<file path="config.mk">
export PLATFORM = asap7
export DESIGN_NAME = ethernet_head_rx_classifier
export DESIGN_NICKNAME = d
export VERILOG_FILES = /design/src/rtl/ethernet_head_rx_classifier.sv
export SDC_FILE = /design/constraint.sdc
export NUM_CORES = 1
export LEC_CHECK = 0
export ABC_AREA = 0
export BUFFER_PORTS_ARGS = -buffer_cell BUFx3_ASAP7_75t_R
export CORE_ASPECT_RATIO = 0.5
export CORE_MARGIN = 1
export CORE_UTILIZATION = 50
export CORNER = TC
export CTS_CLUSTER_DIAMETER = 50
export DETAILED_ROUTE_END_ITERATION = 7
export PLACE_DENSITY_LB_ADDON = 0.2
export SETUP_SLACK_MARGIN = 5.0
export SLEW_MARGIN = 20
export SYNTH_ARGS = -nofsm -noshare
export SYNTH_HDL_FRONTEND = slang
export SYNTH_SLANG_ARGS = --single-unit
</file>
<file path="constraint.sdc">
# times in ps, capacitances in fF
create_clock -name i_clk -period 370 [get_ports i_clk]
set_input_delay 37 -clock i_clk [delete_from_list [all_inputs] [get_ports i_clk]]
set_output_delay 37 -clock i_clk [all_outputs]
set_load 3 [all_outputs]
</file>
<file path="src/rtl/ethernet_head_rx_classifier.sv">
// Captures the first 42 bytes of each received frame and classifies it as ARP, ICMP echo or UDP.
// Head and flags are presented one cycle after beat 5; no backpressure, every i_valid beat is consumed.
module ethernet_head_rx_classifier #(
    parameter logic [47:0] FPGA_MAC = 48'h211abcdef112,
    parameter logic [31:0] FPGA_IP  = 32'hC0000186
) (
    input  logic         i_clk,
    input  logic         i_reset_n,
    input  logic         i_valid,
    input  logic [63:0]  i_data,
    input  logic         i_last,
    output logic [335:0] o_data_head,
    output logic         o_data_head_valid,
    output logic         o_arp_valid,
    output logic         o_icmp_valid,
    output logic         o_udp_valid,
    output logic [15:0]  o_drop_count
);

    typedef enum logic [1:0] {
        IDLE,
        CAPTURE,
        SKIP
    } state_t;

    state_t         state, state_nxt;
    logic [2:0]     beat_cnt, cnt_nxt;
    logic [319:0]   cap_buf;
    logic           head_done;
    logic           drop;
    logic [335:0]   head_nxt;
    logic           unused_tail;

    // bytes 42-47 of beat 5 never contribute to the head
    assign unused_tail = ^i_data[47:0];

    // bytes 0-39 accumulate in cap_buf; beat 5 supplies bytes 40-41 directly
    assign head_nxt = {cap_buf, i_data[63:48]};

    logic [47:0] mac_dst;
    logic [15:0] ethertype;
    logic [7:0]  ver_ihl;
    logic [15:0] arp_oper;
    logic [7:0]  ip_proto;
    logic [31:0] ip_dst;
    logic [7:0]  icmp_type;
    logic [31:0] arp_tpa;
    logic        is_arp;
    logic        is_ipv4;
    logic        is_icmp;
    logic        is_udp;

    assign mac_dst   = head_nxt[335:288];
    assign ethertype = head_nxt[239:224];
    assign ver_ihl   = head_nxt[223:216];
    assign arp_oper  = head_nxt[175:160];
    assign ip_proto  = head_nxt[151:144];
    assign ip_dst    = head_nxt[95:64];
    assign icmp_type = head_nxt[63:56];
    assign arp_tpa   = head_nxt[31:0];

    assign is_arp  = (ethertype == 16'h0806) && (arp_oper == 16'h0001) && (arp_tpa == FPGA_IP)
                     && ((mac_dst == FPGA_MAC) || (mac_dst == 48'hFFFFFFFFFFFF));
    assign is_ipv4 = (ethertype == 16'h0800) && (ver_ihl == 8'h45)
                     && (mac_dst == FPGA_MAC) && (ip_dst == FPGA_IP);
    assign is_icmp = is_ipv4 && (ip_proto == 8'h01) && (icmp_type == 8'h08);
    assign is_udp  = is_ipv4 && (ip_proto == 8'h11);

    always_comb begin
        state_nxt = state;
        cnt_nxt   = beat_cnt;
        head_done = 1'b0;
        drop      = 1'b0;
        case (state)
            IDLE: begin
                if (i_valid) begin
                    if (i_last) begin
                        drop    = 1'b1;
                        cnt_nxt = 3'd0;
                    end else begin
                        cnt_nxt   = 3'd1;
                        state_nxt = CAPTURE;
                    end
                end
            end
            CAPTURE: begin
                if (i_valid) begin
                    if (beat_cnt == 3'd5) begin
                        head_done = 1'b1;
                        cnt_nxt   = 3'd0;
                        state_nxt = i_last ? IDLE : SKIP;
                    end else if (i_last) begin
                        drop      = 1'b1;
                        cnt_nxt   = 3'd0;
                        state_nxt = IDLE;
                    end else begin
                        cnt_nxt = beat_cnt + 3'd1;
                    end
                end
            end
            SKIP: begin
                if (i_valid && i_last) begin
                    state_nxt = IDLE;
                end
            end
            default: begin
                state_nxt = IDLE;
                cnt_nxt   = 3'd0;
            end
        endcase
    end

    always_ff @(posedge i_clk or negedge i_reset_n) begin
        if (!i_reset_n) begin
            state             <= IDLE;
            beat_cnt          <= 3'd0;
            cap_buf           <= '0;
            o_data_head       <= '0;
            o_data_head_valid <= 1'b0;
            o_arp_valid       <= 1'b0;
            o_icmp_valid      <= 1'b0;
            o_udp_valid       <= 1'b0;
            o_drop_count      <= 16'd0;
        end else begin
            state             <= state_nxt;
            beat_cnt          <= cnt_nxt;
            if (i_valid && (state != SKIP)) begin
                cap_buf <= {cap_buf[255:0], i_data};
            end
            o_data_head_valid <= head_done;
            o_arp_valid       <= head_done && is_arp;
            o_icmp_valid      <= head_done && is_icmp;
            o_udp_valid       <= head_done && is_udp;
            if (head_done) begin
                o_data_head <= head_nxt;
            end
            if (drop && (o_drop_count != 16'hFFFF)) begin
                o_drop_count <= o_drop_count + 16'd1;
            end
        end
    end

endmodule

</file>
# Word-level counts from Yosys, hierarchy flattened
# Index checks and enable logic that the tools add are counted.
# W data, S select, Z words.
# classes
add_sub_neg,2
eq_ne,21
n_mux,22
bitwise,1
reduce_logical,19
# op_table
cell,n
$eq A32 B32 Y1 const B,2
$eq A48 B46 Y1 const B,1
$eq A48 B48 Y1 const B,1
$eq A16 B12 Y1 const B,2
$add A16 B1 Y16 const B,1
$eq A16 B1 Y1 const B,1
$ne A16 B16 Y1 const B,1
$logic_and A1 B1 Y1,15
$mux W2,7
$mux W3,4
$ne A2 B2 Y1 const B,5
$pmux W3 S3,1
$eq A8 B1 Y1 const B,1
$eq A8 B4 Y1 const B,1
$eq A8 B5 Y1 const B,1
$eq A8 B7 Y1 const B,1
$mux W1,8
$pmux W2 S3,1
$reduce_and A5 Y1,1
$add A3 B1 Y3 const B,1
$eq A3 B3 Y1 const B,1
$ne A3 B3 Y1 const B,1
$reduce_and A3 Y1,1
$eq A2 B1 Y1 const B,1
other kinds (5),5
# totals
reg_bits,681
input_bits,68
output_inout_bits,356
wordCells,74

# Logic depth before layout (Yosys ltp)
# Gate-level depths: netlist of run 1.
# logic_depth
word_depth,7
mapped_depth,9
mapped_depth_nobuf,5

# Worst setup path after synthesis of run 1
# No wires, ideal clock.
# synth_path
kind,reg-to-reg
startpoint,register o_drop_count[5]
endpoint,register o_drop_count[7]
setup_time_ps,28.5
t_arrival_ps,261.9
required_ps,341.5
setup_slack_ps,79.6
stages_incl_launch_ff,6
n_path_buf,0
synth_period_minus_slack_ps,290.4
path_cell_list,DFFASRHQNx1 -> OR5x1 -> OR4x1 -> NAND3x1 -> OR3x1 -> XNOR2x1
# synth_between
elab_chain_len,2
# synth_rtl
element,line,source
from (decl),17,output logic [15:0] o_drop_count
from (signal assigned),138,o_drop_count <= o_drop_count + 16'd1;
"parallel branches: the longest is 2 deep, another holds $add A16 B1 Y16",-,
# Several ways; the timed one is not identified.
# A chain may end at the register's enable or synchronous reset.

# Worst setup path after layout of run 1
# layout_path
startpoint,register beat_cnt[2]
endpoint,register o_data_head[177]
# layout_between
elab_chain_len,4
# layout_rtl
element,line,source
from (decl),27,"logic [2:0] beat_cnt, cnt_nxt;"
from (signal assigned),126,beat_cnt <= cnt_nxt;
$eq A3 B3 Y1,88,if (beat_cnt == 3'd5) begin
$mux W1,88,
$mux W1,87,if (i_valid) begin
$mux W1,74,case (state)
to (signal assigned),135,o_data_head <= head_nxt;
to (decl),12,"output logic [335:0] o_data_head,"
# Every way passes these cells.

==> summary.md, run 1 <==
| Metric | Value |
|---|---|
| Mean Syn Cell Area | 0.162 um^2 |
| Final period util | 98.3% |
| Longest Clk Path Bufs | 3 |
| Antenna Cells | 0 |
| Largest net degree at the start of global routing | 103 |
| Num CTS Buffers | 34 |
| Adder-cell area share of the yosys netlist | 0% |
| Most frequent cells in the layout | DFFASRHQNx1, TIEHIx1, BUFx3 |
| Drt wl/cell | 2.33 um |
| Htree depth | 2 |
| Vias in the first global route | 25900 |
| Worst Reg-to-Reg Cells | 6 |
| Setup violations, final | 0 |
| TritonCTS clock tree | done |
| Yosys cell types | 36 |
| Die height | 22.8 um |
| Max stage delay cell, worst path | DFFASRHQNx1 |
| R2r setup slk | 6 ps |
| Initial core utilization | 50.7% |
| Global-route wire length before repair | 14.6 mm |
| Unrepaired setup endpoints after global routing | no |
| Final non-filler cell area | 527 um^2 |
| Buf/Inv on CP | 3 |
| Initial DRT Pass Iterations | 4 |
| Total gr overflow | 0 |
| Area fraction in compound gates after synthesis | 16.5% |
| Setup TNS | 0 ps |
| Worst path cell trace | OR2x2 -> OR5x1 -> BUFx6f -> CKINVDCx16 -> BUFx24 -> OA21x2 |
| CP required | 441 ps |
| Worst slew pin tran | 241 ps |
| Layout cell share with drive strength beyond 1 | 34.7% |
| WHS Endpoint | cap_buf[56]$_DFFE_PN0P_ |
| Crit path max-delay family | buffers and inverters |
| Register area share after synthesis | 59.8% |
| Clk slew on worst S/H paths | 19 ps |
| Xor and xnor area share after synthesis | 0.378% |
| Final core utilization | 61.9% |
| Vias per inst | 6.98 |
| Clock latency on the worst-skew pair | 97 ps |
| Fraction of the mapped netlist area in simple logic gates | 16.0% |
| Mapped cell area | 432 um^2 |
| Worst vdd ir | 4.38 mV |
| Area after DPL | 498 um^2 |
| F_max | 2750 MHz |
| Total Nets Final | 3988 |
| PD cells | 8460 mW/mm^2 |
| Crit path capture type | flop |
| Drc violations | 0 |
| Max transition margin | 24.8% |
| Area growth syn-to-layout | 22.1% |
| Register area | 258 um^2 |
| TritonCTS Sinks | 681 |
| Worst path max stage delay | 68 ps |
| # fillers | 4425 |
| Fin crit period | 364 ps |
| Gp weighted congestion | 0.577 |
| Max FO, Critical Path | 55 |
| Yosys warns | 1 |
| Hold slack final | 8.96 ps |
| Hold depth | 4 |
| Max-slew violations | 0 |
| Number of buffers inserted by port buffering | 423 |
| Synthesized flop and latch total | 681 |
| Number of top-level pins | 424 |
| Drt total wl | 9.64 mm |
| Status | finished clean |
| Leak | 362 nW |
| HP Start | i_data[56] |
| Final ANT Viol Nets | 0 |
| Largest family of logic cells by synthesized area | compound AO/OA/AOI/OAI gates |
| DR vias | 28900 |
| Iter 0 DRT Violations | 746 |
| Multi-input gate area | 142 um^2 |
| Core ar. | 851 um^2 |
| Min-Delay Path Class | in -> reg |
| HPWL after DPL | 6.74 mm |
| Setup CP Type | reg -> reg |
| Setup WS post-layout | 6.37 ps |
| Worst EP arrival | 435 ps |
| Chip width | 43.5 um |
| Clock Tree Root | BUFx8 |
| FP Rows | 76 |
| R2r endpoint | o_data_head[177]$_DFFE_PN0P_ |
| Syn Inst Count | 2664 |
| Die area | 992 um^2 |
| Clock Skew | 11.0 ps |
| Place WS | -0.267 ps |
| Overall routing resource usage | 11.5% |
| Worst r2r src | beat_cnt[2]$_DFFE_PN0P_ |
| Max Cap Viol | 0 |
| Final hold viol count | 0 |
| Setup crit start kind | flop |
==> registers in the layout, summed over array words and instances (netlist names), 2 cells and up <==
register / cells
beat_cnt: 3
cap_buf: 320
o_data_head: 336
o_drop_count: 16
state: 2
==> per-layer routing <==
layer	up-vias	share of wire [%]	track usage [%]	wire length [um]
M5	2	4.8	2.96	465
M7	-	0	0	0
M2	16500	37	27.4	3530
M3	1787	51	24.1	4870
M1	10200	-	-	-
M4	433	8.0	2.22	776
M6	0	0	0	0
==> worst min-delay path, cell delays in order <==
cell,delay (ps)
BUFx2,15
BUFx3,19
BUFx2,23
AO21x1,22
==> worst max-delay path by stage <==
stage,to,slack (ps),from,cells past startpoint
2_1_floorplan,o_drop_count[7]$_DFFE_PN0P_,80,o_drop_count[5]$_DFFE_PN0P_,5
3_3_place_gp,o_data_head[51]$_DFFE_PN0P_,4,beat_cnt[2]$_DFFE_PN0P_,6
3_5_place_dp,o_data_head[115]$_DFFE_PN0P_,-0.3,beat_cnt[2]$_DFFE_PN0P_,6
4_1_cts,o_data_head[177]$_DFFE_PN0P_,12,beat_cnt[2]$_DFFE_PN0P_,6
5_1_grt,o_data_head[119]$_DFFE_PN0P_,7,beat_cnt[2]$_DFFE_PN0P_,6
6_report,o_data_head[177]$_DFFE_PN0P_,6,beat_cnt[2]$_DFFE_PN0P_,6
==> metrics by stage <==
step	total power, mW	instances
6_report	4.46	4136
5_1_grt	4.58	4136
4_1_cts	4.46	4129
3_5_place_dp	2.99	3870
3_3_place_gp	2.98	3870
2_1_floorplan	2.73	3344
==> area by class of cell <==
cell class / instances / area share (%)
sequential: 681 / 49.0
multi-input combinational: 1454 / 27.0
timing repair buffer: 684 / 11.5
tie: 681 / 5.65
inverter: 381 / 3.24
clock buffer: 47 / 2.32
tap: 191 / 1.06
clock inverter: 14 / 0.274
timing repair inverter: 3 / 0.0664
==> cells by family after synthesis <==
logic type      Yosys count
simple gates            770
flops                   681
compound gates          674
buf+inv                 528
xor+xnor                 10
other cells               1
==> Yosys cell counts <==
master	n	area share (%)
AND2x2	257	5.2
AND3x1	14	0.28
AND4x1	25	0.59
AND4x2	1	0.027
AND5x1	14	0.38
AND5x2	1	0.068
AO21x1	85	1.7
AO221x1	1	0.034
AO31x2	1	0.054
AO32x1	1	0.027
AOI21x1	235	6.4
BUFx12f	3	0.18
BUFx2	72	1.2
BUFx3	33	0.67
BUFx4f	4	0.11
BUFx6f	35	1.2
DFFASRHQNx1	681	60
INVx1	379	3.8
INVx3	1	0.017
INVx6	1	0.027
NAND2x1	344	7.0
NAND3x1	2	0.074
NOR2x1	76	1.5
NOR3x1	1	0.037
OA211x2	2	0.054
OA21x2	345	8.2
OA22x2	1	0.034
OA31x2	1	0.051
OAI21x1	2	0.054
OR2x2	2	0.041
OR3x1	8	0.16
OR4x1	19	0.45
OR5x1	6	0.16
TIEHIx1	1	0.010
XNOR2x1	2	0.081
XNOR2x2	8	0.30
==> report_power, final <==
| part | switching (mW) | internal [mW] | total, mW |
|---|---|---|---|
| clock | 0.753 | 0.708 | 1.46 |
| sequential | 0.213 | 2.01 | 2.23 |
| combinational | 0.411 | 0.357 | 0.768 |
| total | 1.38 | 3.08 | 4.46 |
==> repair_timing <==
item | in CTS | in global routing
hold endpoints to repair | 209 | 1
hold buffers | 197 | 1
endpoints found under the setup margin | 87 | 144
gates cloned | 1 | 2
gates resized for setup | 1 | 0
setup buffers | 0 | 3
No activity file was read; power rests on OpenSTA's default activity.
==> run 2: changes to the inputs <==
==> constraint.sdc (replaced) <==
# times in ps, capacitances in fF
create_clock -name i_clk -period 390 [get_ports i_clk]
set_input_delay 39 -clock i_clk [delete_from_list [all_inputs] [get_ports i_clk]]
set_output_delay 39 -clock i_clk [all_outputs]
set_load 3 [all_outputs]
==> run 2 against run 1 <==
  * Final cell count increased by 0.24%
  * Clock skew fell by 0.88 ps
  * Critical path type unchanged
  * Critical path depth stayed put
==> summary.md, run 2 (synthesized netlist as in run 1, its figures left out) <==
| Metric | Value |
|---|---|
| Status | finished clean |
| Largest net degree at the start of global routing | 99 |
| Iter 0 DRT Violations | 955 |
| Worst path max stage delay | 67 ps |
| Hold depth | 5 |
| Vias per inst | 6.90 |
| WHS Endpoint | cap_buf[26]$_DFFE_PN0P_ |
| Clk slew on worst S/H paths | 26 ps |
| Core ar. | 851 um^2 |
| HPWL after DPL | 6.75 mm |
| TritonCTS Sinks | 681 |
| Drt wl/cell | 2.33 um |
| Layout cell share with drive strength beyond 1 | 34.9% |
| Initial core utilization | 50.7% |
| Clock Skew | 10.1 ps |
| Buf/Inv on CP | 3 |
| Final ANT Viol Nets | 0 |
| Chip width | 43.5 um |
| Max Cap Viol | 0 |
| Finished Layout Cells | 4146 |
| Crit path capture type | flop |
| Die area | 992 um^2 |
| PD cells | 8060 mW/mm^2 |
| Num CTS Buffers | 34 |
| Htree depth | 2 |
| Worst EP arrival | 437 ps |
| Worst vdd ir | 3.50 mV |
| Antenna Cells | 0 |
| Area growth syn-to-layout | 23.0% |
| R2r setup slk | 25 ps |
| Total Nets Final | 3998 |
| Crit path max-delay family | buffers and inverters |
| Max FO, Critical Path | 53 |
| Worst path cell trace | OR2x2 -> OR5x2 -> BUFx3 -> CKINVDCx16 -> BUFx12f -> OA21x2 |
| Largest regs | o_data_head x336, cap_buf x320, o_drop_count x16 |
| Setup violations, final | 0 |
| Worst r2r src | beat_cnt[2]$_DFFE_PN0P_ |
| Longest Clk Path Bufs | 3 |
| Setup crit start kind | flop |
| Gp weighted congestion | 0.575 |
| F_max | 2740 MHz |
| R2r endpoint | o_data_head[312]$_DFFE_PN0P_ |
| Area after DPL | 499 um^2 |
| Worst Reg-to-Reg Cells | 6 |
| Vias in the first global route | 25800 |
| Global-route wire length before repair | 14.4 mm |
| Number of buffers inserted by port buffering | 423 |
| Fin crit period | 365 ps |
| HP Start | i_data[26] |
| Max-slew violations | 0 |
| Unrepaired setup endpoints after global routing | no |
| Die height | 22.8 um |
| TritonCTS clock tree | done |
| Final hold viol count | 0 |
| Clock Tree Root | BUFx8 |
| Total gr overflow | 0 |
| Final non-filler cell area | 531 um^2 |
| Overall routing resource usage | 11.4% |
| Max stage delay cell, worst path | DFFASRHQNx1 |
| Number of top-level pins | 424 |
| CP required | 463 ps |
| Min-Delay Path Class | in -> reg |
| Critical Path Stages | 6 |
| Setup CP Type | reg -> reg |
| Worst slew pin tran | 237 ps |
| Setup TNS | 0 ps |
| Final core utilization | 62.4% |
| DR vias | 28600 |
| Most flop-heavy register | o_data_head |
| Leak | 371 nW |
| FP Rows | 76 |
| Initial DRT Pass Iterations | 5 |
| Drc violations | 0 |
| Total power | 4.28 mW |
| Most frequent cells in the layout | DFFASRHQNx1, TIEHIx1, BUFx3 |
| Drt total wl | 9.66 mm |
| Max FFs per register | 336 |
| Max transition margin | 26.1% |
| Number of cells after detailed placement | 3877 |
| Clock latency on the worst-skew pair | 97 ps |
| Final period util | 93.5% |
[run 2: cell types whose count changed in the layout (fill, tap and decap cells not counted), moves of 2 or more]
cell,previous run,this run
BUFx4f,0,3
BUFx12f,1,3
BUFx6f,30,27
BUFx3,446,449
INVx3,7,4
BUFx24,2,4
INVx6,3,1
BUFx8,8,15
BUFx16f,30,37
INVx4,5,1
[run 2: worst min-delay path: cells and delay by family]
family	cells	cell delay (ps)
compound gates	1	19
buf+inv	4	64
[run 2: power breakdown]
| part | switching, mW | internal (mW) |
|---|---|---|
| Combinational | 0.390 | 0.343 |
| Sequential | 0.203 | 1.91 |
| Clock | 0.695 | 0.734 |
[run 2: final cells by class]
| type | count | area [um^2] |
|---|---|---|
| fill | 4436 | 320 |
| multi-input combinational | 1454 | 142 |
| inverter | 381 | 17.1 |
| sequential | 681 | 258 |
| clock buffer | 57 | 13.8 |
| tie | 681 | 29.8 |
| timing repair buffer | 696 | 63.9 |
| clock inverter | 4 | 0.306 |
| timing repair inverter | 1 | 0.117 |
| tap | 191 | 5.57 |
[run 2: worst max path at each step]
stage / from / end
after floorplan: o_drop_count[5]$_DFFE_PN0P_ / o_drop_count[7]$_DFFE_PN0P_
after global placement: beat_cnt[2]$_DFFE_PN0P_ / o_data_head[137]$_DFFE_PN0P_
after detailed placement: beat_cnt[2]$_DFFE_PN0P_ / o_data_head[265]$_DFFE_PN0P_
after CTS: beat_cnt[2]$_DFFE_PN0P_ / o_data_head[265]$_DFFE_PN0P_
after global routing: beat_cnt[1]$_DFFE_PN0P_ / o_data_head[312]$_DFFE_PN0P_
final: beat_cnt[2]$_DFFE_PN0P_ / o_data_head[312]$_DFFE_PN0P_
[run 2: per-stage QoR]
| stage | hold WS [ps] | setup slack, ps |
|---|---|---|
| 2_1_floorplan | 17.8 | 99.6 |
| 6_report | 4.61 | 25.3 |
| 5_1_grt | 0.301 | 15.6 |
| 4_1_cts | 0.410 | 11.1 |
| 3_5_place_dp | 52.2 | 1.67 |
| 3_3_place_gp | 52.1 | 6.03 |
[run 2: routing by layer]
metal,wire length (um),global-route usage [%],vias up
M1,-,-,10200
M6,0,0,0
M2,3500,26.6,16200
M7,0,0,-
M5,425,2.70,6
M3,4930,24.3,1804
M4,806,2.23,432
[run 2: what timing repair did]
item | 4_1_cts | 5_1_grt
hold endpoints to repair | 159 | 2
endpoints found under the setup margin | 112 | 158
hold buffers | 194 | 2
gates cloned | 0 | 7
setup buffers | 0 | 4
pin swaps | 0 | 1
